## src/rtl/ifetch.sv

```systemverilog
// Instruction fetch front end for the synchronous program ROM.
// Keeps the PC, drives the ROM address, tags returned words with their PC and
// buffers them in a small FIFO for decode (valid/ready). Branch redirect flushes
// everything in flight. Optional HALT-opcode stop is enabled by defining the
// macro IFETCH_HALT_EN; without it halted is tied low and fetch never stops.
module ifetch #(
  parameter int unsigned       ADDR_W   = 16,
  parameter int unsigned       INSTR_W  = 32,
  parameter logic [ADDR_W-1:0] RESET_PC = '0,
  parameter int unsigned       DEPTH    = 2
) (
  input  logic               clk,
  input  logic               rst,
  output logic [ADDR_W-1:0]  prom_addr,
  input  logic [INSTR_W-1:0] prom_instruction,
  input  logic               redirect_valid,
  input  logic [ADDR_W-1:0]  redirect_addr,
  output logic               out_valid,
  input  logic               out_ready,
  output logic [INSTR_W-1:0] out_instruction,
  output logic [ADDR_W-1:0]  out_pc,
  output logic               halted
);

  localparam int unsigned     PTR_W     = $clog2(DEPTH);
  localparam int unsigned     CNT_W     = $clog2(DEPTH + 1);
  localparam logic [CNT_W:0]  DEPTH_OCC = (CNT_W + 1)'(DEPTH);

  logic [ADDR_W-1:0]  pc_q;
  logic [ADDR_W-1:0]  tag_q;
  logic               inflight_q;
  logic [CNT_W-1:0]   count_q;
  logic [CNT_W-1:0]   count_d;
  logic [PTR_W-1:0]   rd_ptr_q;
  logic [PTR_W-1:0]   wr_ptr_q;
  logic [INSTR_W-1:0] buf_instr_q [DEPTH];
  logic [ADDR_W-1:0]  buf_pc_q    [DEPTH];

  logic               push;
  logic               pop;
  logic               issue;
  logic [CNT_W:0]     occ;

`ifdef IFETCH_HALT_EN
  logic halted_q;
  logic halt_op;

  assign halt_op = (prom_instruction[INSTR_W-1 -: 6] == 6'h3F);
  assign halted  = halted_q;

  // Set on pushing a HALT word; only redirect or reset releases fetch.
  always_ff @(posedge clk or posedge rst) begin
    if (rst) begin
      halted_q <= 1'b0;
    end else if (redirect_valid) begin
      halted_q <= 1'b0;
    end else if (push && halt_op) begin
      halted_q <= 1'b1;
    end
  end
`else
  assign halted = 1'b0;
`endif

  // Credit check: occupancy after this edge must leave room for a word issued now.
  always_comb begin
    pop     = out_valid & out_ready;
    // While halted, anything still in flight was fetched after the HALT word.
    push    = inflight_q & ~redirect_valid & ~halted;
    occ     = {1'b0, count_q} + {{CNT_W{1'b0}}, push} - {{CNT_W{1'b0}}, pop};
    issue   = ~halted & ~redirect_valid & (occ < DEPTH_OCC);
    count_d = occ[CNT_W-1:0];
  end

  // Head of the buffer and ROM address are pure views of registered state.
  always_comb begin
    prom_addr       = pc_q;
    out_valid       = (count_q != '0);
    out_instruction = buf_instr_q[rd_ptr_q];
    out_pc          = buf_pc_q[rd_ptr_q];
  end

  // PC, in-flight tracking and FIFO bookkeeping; redirect wins over everything.
  always_ff @(posedge clk or posedge rst) begin
    if (rst) begin
      pc_q       <= RESET_PC;
      tag_q      <= RESET_PC;
      inflight_q <= 1'b0;
      count_q    <= '0;
      rd_ptr_q   <= '0;
      wr_ptr_q   <= '0;
    end else if (redirect_valid) begin
      pc_q       <= redirect_addr;
      inflight_q <= 1'b0;
      count_q    <= '0;
      rd_ptr_q   <= '0;
      wr_ptr_q   <= '0;
    end else begin
      inflight_q <= issue;
      count_q    <= count_d;
      if (issue) begin
        pc_q  <= pc_q + ADDR_W'(1);
        tag_q <= pc_q;
      end
      if (push) begin
        wr_ptr_q <= wr_ptr_q + PTR_W'(1);
      end
      if (pop) begin
        rd_ptr_q <= rd_ptr_q + PTR_W'(1);
      end
    end
  end

  // Buffer storage; contents need no reset since count gates visibility.
  always_ff @(posedge clk) begin
    if (push) begin
      buf_instr_q[wr_ptr_q] <= prom_instruction;
      buf_pc_q[wr_ptr_q]    <= tag_q;
    end
  end

endmodule

```

## config.mk

```make
export PLATFORM = asap7
export DESIGN_NAME = ifetch
export DESIGN_NICKNAME = d
export VERILOG_FILES = /design/src/rtl/ifetch.sv
export SDC_FILE = /design/constraint.sdc
export NUM_CORES = 1
export LEC_CHECK = 0
export ABC_AREA = 0
export BUFFER_PORTS_ARGS = -buffer_cell BUFx2_ASAP7_75t_R
export CAP_MARGIN = 15
export CELL_PAD_IN_SITES_DETAIL_PLACEMENT = 1
export CELL_PAD_IN_SITES_GLOBAL_PLACEMENT = 1
export CORE_ASPECT_RATIO = 0.5
export CORE_MARGIN = 1.2
export CORE_UTILIZATION = 40
export CORNER = TC
export CTS_CLUSTER_DIAMETER = 20
export DETAILED_ROUTE_END_ITERATION = 16
export PLACE_DENSITY_LB_ADDON = 0.1
export SYNTH_ARGS = -nofsm -noshare
export SYNTH_HDL_FRONTEND = slang
export SYNTH_SLANG_ARGS = --single-unit
export TNS_END_PERCENT = 10
```

## constraint.sdc

```tcl
# times in ps, capacitances in fF
create_clock -name clk -period 275 [get_ports clk]
set_input_delay 55 -clock clk [delete_from_list [all_inputs] [get_ports clk]]
set_output_delay 55 -clock clk [all_outputs]
set_load 10 [all_outputs]
```

Word-level counts from Yosys, hierarchy flattened:

Memory sizes are Yosys's and may differ from the RTL's.
Index checks and enable logic that the tools add are counted.

* bits in registers: 37
* memories: 2
* output and inout port bits: 66
* bits of input ports: 52
* bits in writable memories: 96
* logic and storage cells: 33

Memory list
* buf_instr_q: depth 2, bits a word 32, read ports 1, clocked after Yosys merged registers in 0, wr ports 1, RTL line 36 `logic [INSTR_W-1:0] buf_instr_q [DEPTH];`
* buf_pc_q: depth 2, bits a word 16, read ports 1, clocked after Yosys merged registers in 0, wr ports 1, RTL line 37 `logic [ADDR_W-1:0] buf_pc_q [DEPTH];`

* mux-type cells: 10
* bitwise logic cells: 4
* reduce and logical (&&, ||, !) cells: 5
* $lt $le $gt $ge: 1
* add/sub/neg operators: 5

Operators with widths (number)
* $mux W16: 2
* $add A16 B1 Y16 const B: 1
* $reduce_bool A2 Y1: 4
* $mux W1: 7
* $add A2 B1 Y3: 1
* $and A1 B1 Y1: 3
* $lt A3 B2 Y1 const B: 1
* $sub A3 B1 Y3: 1
* $add A1 B1 Y1 const B: 2
* $mux W2: 1
* $reduce_and A2 Y1: 1
* $not A1 Y1: 1

Depth between registers and ports, before layout:

Gate-level depths: netlist (run 1).

* word-level depth: 8
* gate-level depth with buffers: 7
* depth with buffers taken out: 5

Least setup slack after synthesis (run 1):

Ideal clock, no wire load.

* path kind: register -> register
* from: reg pc_q[0], in the netlist prom_addr[0]
* to: reg pc_q[9], in the netlist prom_addr[9]
* setup time: 25.1 ps
* clock period less this slack: 277.9 ps
* stages on the path, launching flop included: 6
* path buffers: 1
* data required time: 249.9 ps
* setup slack: -2.9 ps
* arrival time: 252.8 ps
* cell sequence: DFFASRHQNx1 -> OR5x1 -> BUFx3 -> OR5x1 -> OA211x2 -> AOI21x1

* longest elaborated chain between the ends: 3

RTL lines
* start, declared: RTL line 29 `logic [ADDR_W-1:0] pc_q;`
* start signal, assigned: RTL line 93 `pc_q <= redirect_addr;`
* start signal, assigned: RTL line 102 `pc_q <= pc_q + ADDR_W'(1);`
* $add A16 B1 Y16: RTL line 102
* $mux W16: RTL line 101 `if (issue) begin`
* $mux W16: RTL line 92 `end else if (redirect_valid) begin`

No other way between the ends. The select of a mux whose other input is x is not followed.
A chain may end at the register's enable or synchronous reset.

Worst setup path after layout (run 1):

* from: reg rd_ptr_q
* to: out out_instruction[28]

* longest elaborated chain between the ends: 1

RTL lines
* start, declared: RTL line 34 `logic [PTR_W-1:0] rd_ptr_q;`
* start signal, assigned: RTL line 109 `rd_ptr_q <= rd_ptr_q + PTR_W'(1);`
* $mem_v2 Z2 W32
* end, declared: RTL line 20 `output logic [INSTR_W-1:0] out_instruction,`

No other way between the ends.

==> results of run 1 <==
power groups by stage:
stage          Clock, mW  Sequential, mW  Combinational [mW]
2_1_floorplan          0           0.953               0.801
3_3_place_gp           0           0.960               0.950
6_report           0.631           0.945                1.07
3_5_place_dp           0           0.962               0.956
5_1_grt            0.658           0.956                1.11
4_1_cts            0.639           0.945                1.07
cells in the mapped netlist, types with 2 or more instances:
cell type    count
AND2x2          54
AND3x1           6
AND4x1           2
AO21x1          75
AO221x1          4
AOI21x1         23
BUFx2           46
DFFASRHQNx1     37
DFFHQNx1        96
INVx1           73
NAND2x1         82
NOR2x1          35
OA211x2          9
OA21x2          83
OAI21x1          4
OAI22x1          2
OR2x2            2
OR3x1           10
OR4x1            3
OR5x1            5
per-layer routing:
layer	GRT usage, %	vias to the layer above
M3	15.08	300
M4	2.641	78
M1	-	2544
M7	0	-
M6	0	0
M2	18.41	3470
M5	2.639	0
cell type report:
cell class,instances,area share (%)
clock buffers,27,4.580
clock inverters,5,0.3172
inverters,74,3.121
multi-input cells,414,35.09
flip-flops and latches,133,36.56
well taps,76,1.928
tie cells,38,1.446
repair buffers,191,16.95
sequential cells by signal, indices dropped and copies added, names as in the netlist:
name / flops
inflight_q: 1
buf_pc_q: 32
tag_q: 16
wr_ptr_q: 1
rd_ptr_q: 1
prom_addr: 16
count_q: 2
buf_instr_q: 64
worst reg2reg max path, stage delays in order, from the launching register on:
cell	delay (ps)
DFFASRHQNx1	64
OR5x2	72
BUFx3	29
NOR3x1	21
AO21x1	25
OA222x2	33
worst max path at each step:
stage,cells after the start,from,end,slack (ps)
2_1_floorplan,5,prom_addr[0],prom_addr[9],-0.04
3_3_place_gp,4,prom_addr[1],prom_addr[15],6
3_5_place_dp,4,prom_addr[0],prom_addr[15],5
4_1_cts,5,rd_ptr_q,out_pc[11],-56
5_1_grt,5,rd_ptr_q,out_instruction[28],-65
6_report,5,rd_ptr_q,out_instruction[28],-52
what timing repair did:
item	4_1_cts	5_1_grt
setup endpoints to repair	64	65
pin swaps	1	4
hold buffers	41	0
gates resized for setup	173	24
hold endpoints to repair	83	0
setup buffers	0	1
logic make-up (layout without fill, tap and decap cells):
logic type	after synthesis	after routing	share of synthesized area, %
flops	133	133	47.17
simple gates	203	203	20.36
buf+inv	122	297	7.676
compound gates	208	208	24.14
other cells	2	38	0.09820
xor+xnor	3	3	0.5565
metrics by stage:
stage | setup TNS (ps) | hold WS, ps | worst slack [ps]
2_1_floorplan | -0.03517 | 52.07 | -0.03517
3_3_place_gp | 0 | 53.06 | 5.568
3_5_place_dp | 0 | 53.75 | 5.157
4_1_cts | -2452 | 4.852 | -56.22
5_1_grt | -2892 | 4.423 | -64.78
6_report | -2282 | 8.617 | -51.73
==> impl_metrics.py, run 1 <==
metrics = {
    "critical_path": {
        "path_class": "reg2out",
        "r2r_setup_slack_ps": 11,
        "crit_path_end_kind": "primary output",
        "critPathLaunchType": "flop",
        "crit_path_max_incr_delay_ps": 60,
        "r2r_start": "prom_addr[1]",
        "worstPathMaxFanout": 10,
        "rr_worst_depth": 5,
        "crit_arrival_ps": 272,
        "crit_required_ps": 220,
        "cpMaxStageDelayCell": "DFFASRHQNx1",
        "r2r-end": "prom_addr[13]",
        "critical-path-top-delay-family": "buffers and inverters",
        "cp.buffers_inverters": 3,
        "worstPathCellList": "BUFx6f > BUFx3 > NAND2x1 > OA21x2 > BUFx4f",
    },
    "synth": {
        "async_flop_share_pct": 27.82,
        "ys_seq_elements": 133,
        "avgSynthCellArea_sq_um": 0.1328,
        "ys_seq_area_share_pct": 47.17,
        "synth.distinct_cells": 40,
        "synthesis.area_sq_um": 89.08,
        "postSynthCellCount": 671,
        "ys_top_cells_by_area": "DFFHQNx1 (31%), DFFASRHQNx1 (16%), OA21x2 (9.5%), NAND2x1 (8.1%), AO21x1 (7.4%)",
        "synth_top_area_cell": "DFFHQNx1",
        "synth_ff_type": "DFFHQNx1",
        "yosysWarnings": 1,
        "synth_top_cell_area_share_pct": 31.42,
    },
    "floorplanning": {
        "num_rows": 38,
        "initial_core_util_pct": 41.23,
        "die_x_um": 23.50,
        "fp.dieH_um": 12.95,
        "coreArea_sq_um": 216.1,
        "die_area_sq_um": 304.4,
        "ios": 118,
    },
    "timing": {
        "fmax_mhz": 3061,
        "setup_viol": 49,
        "maxSlewViolCount": 0,
        "finalCriticalPeriod_ps": 326.7,
        "hold_violations": 0,
        "rsz0062_at_grt": "yes",
        "fin_crit_sh_pct": 118.8,
        "worst_pin_slew_ps": 109.0,
        "skew_ps": 4.382,
        "worst_slack_ps": -51.73,
        "slew_headroom_pct": 65.93,
    },
    "min_path": {
        "whs_path_depth": 4,
        "min_from": "redirect_addr[8]",
        "hp-class": "in2reg",
        "hold_path_end": "prom_addr[8]",
    },
    "cells_and_area": {
        "postLayoutCoreUtil_pct": 53.18,
        "final_cell_mix": "DFFHQNx1 (96), BUFx2 (96), OA21x2 (83)",
        "register_area_sq_um": 42.02,
        "final_layout_size_suffix_gt1_share_pct": 45.24,
        "fin_cells": 958,
        "multiInputGateArea_sq_um": 40.33,
        "nFillCells": 1474,
        "diodes": 0,
        "area_growth_pct": 29.00,
        "postLayoutCellArea_sq_um": 114.9,
        "nets": 921,
    },
    "placed_design": {
        "io_buffers": 116,
        "place_hpwl_mm": 1.322,
        "place_inst": 884,
        "place_congestion": 0.5265,
        "dpl_cell_area_sq_um": 101.5,
    },
    "cts": {
        "clk_latency_ps": 83,
        "cts_buffers": 17,
        "cts_tree": "done",
        "clock-sinks": 133,
        "cts_root_buf": "BUFx4",
        "clock_path_buffers": 2,
        "htree_levels": 4,
        "cts.clk_slew.worst_paths_ps": 15,
    },
    "routing": {
        "top_layer": "M5",
        "m4WireLength_um": 145,
        "dr.pass1.iters": 3,
        "via_per_inst": 6.672,
        "wl_m2_um": 833,
        "drt-total-wl_mm": 1.908,
        "drcViolationCount": 0,
        "vias": 6392,
        "m3_length_um": 851,
        "ant_nets": 0,
        "routedWlPerCell_um": 1.992,
        "dr.first_iter.drc_count": 132,
    },
    "pwr": {
        "swShare_pct": 34.60,
        "total_power_mw": 2.646,
        "power_density_mw_per_mm2": 23020,
        "intPower_mw": 1.730,
        "vdd_drop_max_uv": 8891,
        "pwr-share-clk_pct": 23.9,
        "pwr-share-comb_pct": 40.4,
        "p_seq_share_pct": 35.7,
        "power.switching_mw": 0.9155,
        "leakagePower_nw": 99.67,
    },
    "run_status": {
        "status": "complete, but fails checks",
        "violations": "negative setup slack",
    },
    "global_routing": {
        "grt_max_degree": 81,
        "overflow": 0,
        "grt_pass1_wl_mm": 3.097,
        "track_usage_pct": 7.899,
        "grt_pass1_vias": 6321,
    },
    "run": {
        "maxCapViolations": 0,
    },
}
(Power assumes the default switching activity.)
==> inputs of run 2 (changes only) <==
--- a/config.mk
+++ b/config.mk
@@ -17,6 +17,7 @@
 export CTS_CLUSTER_DIAMETER = 20
 export DETAILED_ROUTE_END_ITERATION = 16
 export PLACE_DENSITY_LB_ADDON = 0.1
+export SETUP_SLACK_MARGIN = 40.0
 export SYNTH_ARGS = -nofsm -noshare
 export SYNTH_HDL_FRONTEND = slang
 export SYNTH_SLANG_ARGS = --single-unit
==> run 2 against run 1 <==
Compared with the run above: the run still ends with negative setup slack unresolved; first-iteration DRC count decreased by 13%; wire length up 5.1%; sequential power grew 0.8%; critical path type unchanged.
==> impl_metrics.py, run 2 (same netlist as run 1, synthesis figures left out) <==
metrics = {
    "run_status": {
        "status": "complete, but fails checks",
        "violations": "negative setup slack",
    },
    "critical_path": {
        "cp.buffers_inverters": 3,
        "critical-path-top-delay-family": "buffers and inverters",
        "r2r_start": "prom_addr[4]",
        "cp_num_cells": 5,
        "path_class": "reg2out",
        "crit_arrival_ps": 269,
        "r2r-end": "prom_addr[12]",
        "rr_worst_depth": 4,
        "worstPathMaxFanout": 8,
        "cpMaxStageDelayCell": "DFFASRHQNx1",
        "crit_path_end_kind": "primary output",
        "worstPathCellList": "BUFx6f > BUFx12f > NAND2x1 > OA21x2 > BUFx6f",
        "critPathLaunchType": "flop",
        "crit_required_ps": 220,
        "crit_top_cell": "BUFx6f",
        "crit_path_max_incr_delay_ps": 60,
        "r2r_setup_slack_ps": 9,
    },
    "routing": {
        "dr.pass1.iters": 3,
        "ant_nets": 0,
        "dr.first_iter.drc_count": 115,
        "via_per_inst": 6.718,
        "vias": 6402,
        "drcViolationCount": 0,
        "routedWlPerCell_um": 2.104,
        "drt-total-wl_mm": 2.005,
    },
    "cells_and_area": {
        "final_cell_mix": "DFFHQNx1 (96), BUFx2 (92), OA21x2 (83)",
        "diodes": 0,
        "area_growth_pct": 31.75,
        "top_register": "buf_instr_q",
        "nFillCells": 1444,
        "final_common_cell": "DFFHQNx1",
        "nets": 916,
        "largestRegisters": "buf_instr_q (64), buf_pc_q (32)",
        "postLayoutCoreUtil_pct": 54.32,
        "final_layout_size_suffix_gt1_share_pct": 47.89,
        "largest_reg_flops": 64,
    },
    "timing": {
        "maxSlewViolCount": 0,
        "worst_slack_ps": -49.35,
        "worst_pin_slew_ps": 128.1,
        "holdWs_ps": 7.950,
        "slew_headroom_pct": 59.98,
        "hold_violations": 0,
        "fmax_mhz": 3083,
        "finalCriticalPeriod_ps": 324.3,
        "rsz0062_at_grt": "yes",
        "setup_viol": 49,
        "fin_crit_sh_pct": 117.9,
        "skew_ps": 5.532,
    },
    "global_routing": {
        "overflow": 0,
        "use_m2_pct": 19.49,
        "grt_use_m3_pct": 15.21,
        "grt_max_degree": 81,
        "m4_usage_pct": 2.629,
        "grt_pass1_wl_mm": 3.172,
        "track_usage_pct": 8.186,
        "busiest_layer": "M2",
        "grt_pass1_vias": 6116,
    },
    "floorplanning": {
        "die_area_sq_um": 304.4,
        "num_rows": 38,
        "ios": 118,
        "initial_core_util_pct": 41.23,
        "die_x_um": 23.50,
        "coreArea_sq_um": 216.1,
        "fp.dieH_um": 12.95,
    },
    "cts": {
        "cts_buffers": 17,
        "htree_levels": 4,
        "clk_latency_ps": 84,
        "cts.clk_slew.worst_paths_ps": 15,
        "clock-sinks": 133,
        "cts_root_buf": "BUFx4",
        "clock_path_buffers": 2,
        "cts_tree": "done",
    },
    "placed_design": {
        "io_buffers": 116,
        "place_hpwl_mm": 1.304,
        "place_congestion": 0.5119,
    },
    "min_path": {
        "whs_path_depth": 4,
        "hold_path_end": "prom_addr[8]",
        "min_from": "redirect_addr[8]",
        "hp-class": "in2reg",
    },
    "pwr": {
        "leakagePower_nw": 103.9,
        "vdd_drop_max_uv": 9698,
        "power_density_mw_per_mm2": 22690,
    },
    "run": {
        "maxCapViolations": 0,
    },
}
[run 2: cell types whose count changed in the layout (fill, tap and decap cells not counted), sizes merged]
cell / delta
BUF: -5
[run 2: layout make-up]
| type | count | area, sq um | share of cell area [%] |
|---|---|---|---|
| Clock inverter | 5 | 0.3645 | 0.3106 |
| Clock buffer | 27 | 4.899 | 4.174 |
| Inverter | 74 | 3.630 | 3.093 |
| Timing Repair Buffer | 186 | 20.66 | 17.60 |
| Sequential cell | 133 | 42.02 | 35.80 |
| Tie cell | 38 | 1.662 | 1.416 |
| Tap cell | 76 | 2.216 | 1.888 |
| Multi-Input combinational cell | 414 | 41.92 | 35.71 |
[run 2: through the flow]
stage                     instances  cell area, sq um  total power, mW  setup TNS (ps)  setup slack, ps
after global routing            953             117.4            2.746           -2909           -62.94
after CTS                       951             116.3            2.667           -2354           -52.07
after global placement          875             100.8            1.905               0            9.945
final                           953             117.4            2.664           -2225           -49.35
after floorplan                 707             90.92            1.755               0            1.644
after detailed placement        875             100.8            1.912               0            7.327
[run 2: worst reg2reg max path: stages (launching register included)]
cell and delay (ps):
DFFASRHQNx1 69, OR5x2 71, OR4x2 55, XNOR2x1 21
AO222x2 42
[run 2: report_power, final]
part	internal [mW]	leakage, nW	switching, mW
registers	0.844	28.6	0.109
logic	0.525	67.9	0.592
clock network	0.361	7.46	0.232
total	1.73	104	0.933
[run 2: worst max path at each step]
stage | to | start
floorplan | prom_addr[9] | prom_addr[0]
global placement | prom_addr[2] | out_ready
detailed placement | prom_addr[2] | out_ready
CTS | out_pc[15] | rd_ptr_q
global route | out_instruction[6] | rd_ptr_q
finish | out_instruction[16] | rd_ptr_q
[run 2: timing repair]
action	CTS	global route
pin swaps	36	41
setup endpoints to repair	95	128
setup buffers	1	0
hold buffers	40	0
gates cloned	3	2
gates resized for setup	254	19
hold endpoints to repair	72	0
[run 2: layer usage]
layer	up-vias	share of wire, %	wire length (um)
M1	2534	-	-
M2	3497	44	877
M6	0	0	0
M3	281	45	900
M4	90	7.4	148
M5	0	3.9	79
M7	-	0	0
==> inputs of run 3 (changes only) <==
--- a/config.mk
+++ b/config.mk
@@ -17,6 +17,7 @@
 export CTS_CLUSTER_DIAMETER = 20
 export DETAILED_ROUTE_END_ITERATION = 16
 export PLACE_DENSITY_LB_ADDON = 0.1
+export RECOVER_POWER = 50
 export SETUP_SLACK_MARGIN = 40.0
 export SYNTH_ARGS = -nofsm -noshare
 export SYNTH_HDL_FRONTEND = slang
==> run 3 against run 2 <==
Compared with the run above: the run still ends with negative setup slack unresolved; global-route usage unchanged; combinational power about the same; non-clock buffer count unchanged; critical endpoint unchanged.
==> impl_metrics.py, run 3 (same netlist as run 1, synthesis figures left out) <==
metrics = {
    "run_status": {
        "status": "complete, but fails checks",
        "violations": "negative setup slack",
    },
    "timing": {
        "holdWs_ps": 8.111,
        "worst_slack_ps": -48.86,
        "finalCriticalPeriod_ps": 323.9,
        "worst_pin_slew_ps": 213.0,
        "fmax_mhz": 3088,
        "setup_viol": 65,
        "maxSlewViolCount": 0,
        "slew_headroom_pct": 33.43,
        "skew_ps": 5.595,
        "fin_crit_sh_pct": 117.8,
        "hold_violations": 0,
        "rsz0062_at_grt": "yes",
    },
    "global_routing": {
        "use_m2_pct": 19.49,
        "grt_pass1_vias": 6116,
        "grt_max_degree": 81,
        "m4_usage_pct": 2.629,
        "busiest_layer": "M2",
        "grt_use_m3_pct": 15.21,
        "track_usage_pct": 8.186,
        "grt_pass1_wl_mm": 3.172,
        "overflow": 0,
    },
    "routing": {
        "ant_nets": 0,
        "dr.pass1.iters": 4,
        "dr.first_iter.drc_count": 134,
        "drt-total-wl_mm": 2.012,
        "via_per_inst": 6.780,
        "routedWlPerCell_um": 2.111,
        "vias": 6461,
        "drcViolationCount": 0,
    },
    "floorplanning": {
        "initial_core_util_pct": 41.23,
        "coreArea_sq_um": 216.1,
        "die_area_sq_um": 304.4,
        "ios": 118,
        "fp.dieH_um": 12.95,
        "die_x_um": 23.50,
        "num_rows": 38,
    },
    "cts": {
        "clock_path_buffers": 2,
        "clock-sinks": 133,
        "clk_latency_ps": 84,
        "htree_levels": 4,
        "cts_buffers": 17,
        "cts_root_buf": "BUFx4",
        "cts_tree": "done",
        "cts.clk_slew.worst_paths_ps": 15,
    },
    "placed_design": {
        "place_hpwl_mm": 1.304,
        "place_congestion": 0.5119,
        "io_buffers": 116,
        "dpl_cell_area_sq_um": 100.8,
        "place_inst": 875,
    },
    "min_path": {
        "hp-class": "in2reg",
    },
    "critical_path": {
        "critPathLaunchType": "flop",
        "worstPathCellList": "BUFx6f > BUFx12f > NAND2x1 > OA21x2 > BUFx6f",
        "crit_arrival_ps": 269,
        "crit_path_end_kind": "primary output",
        "crit_path_max_incr_delay_ps": 60,
        "worstPathMaxFanout": 8,
        "path_class": "reg2out",
        "crit_top_cell": "BUFx6f",
        "crit_required_ps": 220,
        "cpMaxStageDelayCell": "DFFASRHQNx1",
    },
    "cells_and_area": {
        "postLayoutCellArea_sq_um": 116.7,
        "nets": 916,
        "diodes": 0,
        "area_growth_pct": 31.05,
        "final_layout_size_suffix_gt1_share_pct": 47.55,
        "top_register": "buf_instr_q",
        "postLayoutCoreUtil_pct": 54.03,
        "final_common_cell": "DFFHQNx1",
        "final_cell_mix": "DFFHQNx1 (96), BUFx2 (95), OA21x2 (83)",
        "largestRegisters": "buf_instr_q (64), buf_pc_q (32)",
        "fin_cells": 953,
        "largest_reg_flops": 64,
    },
    "pwr": {
        "total_power_mw": 2.661,
        "vdd_drop_max_uv": 9700,
        "power_density_mw_per_mm2": 22790,
        "leakagePower_nw": 102.5,
    },
    "run": {
        "maxCapViolations": 0,
    },
}
-- run 3: power breakdown --
group          leakage, nW  internal (mW)  total, mW  switching, mW
clock network         7.46          0.361      0.594          0.233
registers             28.6          0.844      0.953          0.109
logic                 66.4          0.522       1.11          0.591
-- run 3: per-stage QoR --
step	worst slack, ps	TNS, ps
floorplan	1.644	0
global placement	9.945	0
detailed placement	7.327	0
CTS	-52.07	-2354
global route	-62.94	-3104
finish	-48.86	-2456
-- run 3: worst max-delay path, delay by kind of cell (launching register included) --
| family | cells | cell delay, ps |
|---|---|---|
| buffers and inverters | 3 | 77 |
| and+or+nand+nor | 1 | 16 |
| DFF | 1 | 60 |
| AOI/OAI and AO/OA | 1 | 25 |
-- run 3: layout make-up --
cell class,count,area [sq um]
clock buffers,27,4.899
clock inverters,5,0.3645
fillers,1449,99.33
inverters,74,3.601
multi-input cells,414,41.80
flip-flops and latches,133,42.02
well taps,76,2.216
tie cells,38,1.662
repair buffers,186,20.18
-- run 3: worst paths after layout --
check	start	endpoint	cells after the start	slack, ps
min	redirect_addr[8]	prom_addr[8]	4	8
max reg2reg	inflight_q	buf_instr_q[0][17]	5	-20
max	rd_ptr_q	out_instruction[16]	5	-49
min reg2reg	buf_pc_q[0][2]	buf_pc_q[0][2]	1	53
min in group asynchronous	rst	prom_addr[1]	3	25
max in group asynchronous	rst	tag_q[9]	3	208
-- run 3: repair_timing --
action                                 4_1_cts  5_1_grt
endpoints found under the hold margin       72        0
setup endpoints to repair                   95      128
setup buffers                                1        0
pin swaps                                   36       41
gates cloned                                 3        2
hold buffers                                40        0
resized for setup                          254       19
-- run 3: metal layers --
layer / wire (um) / up-vias
M1: - / 2534
M2: 876 / 3536
M3: 901 / 301
M4: 155 / 90
M5: 79 / 0
M6: 0 / 0
M7: 0 / -
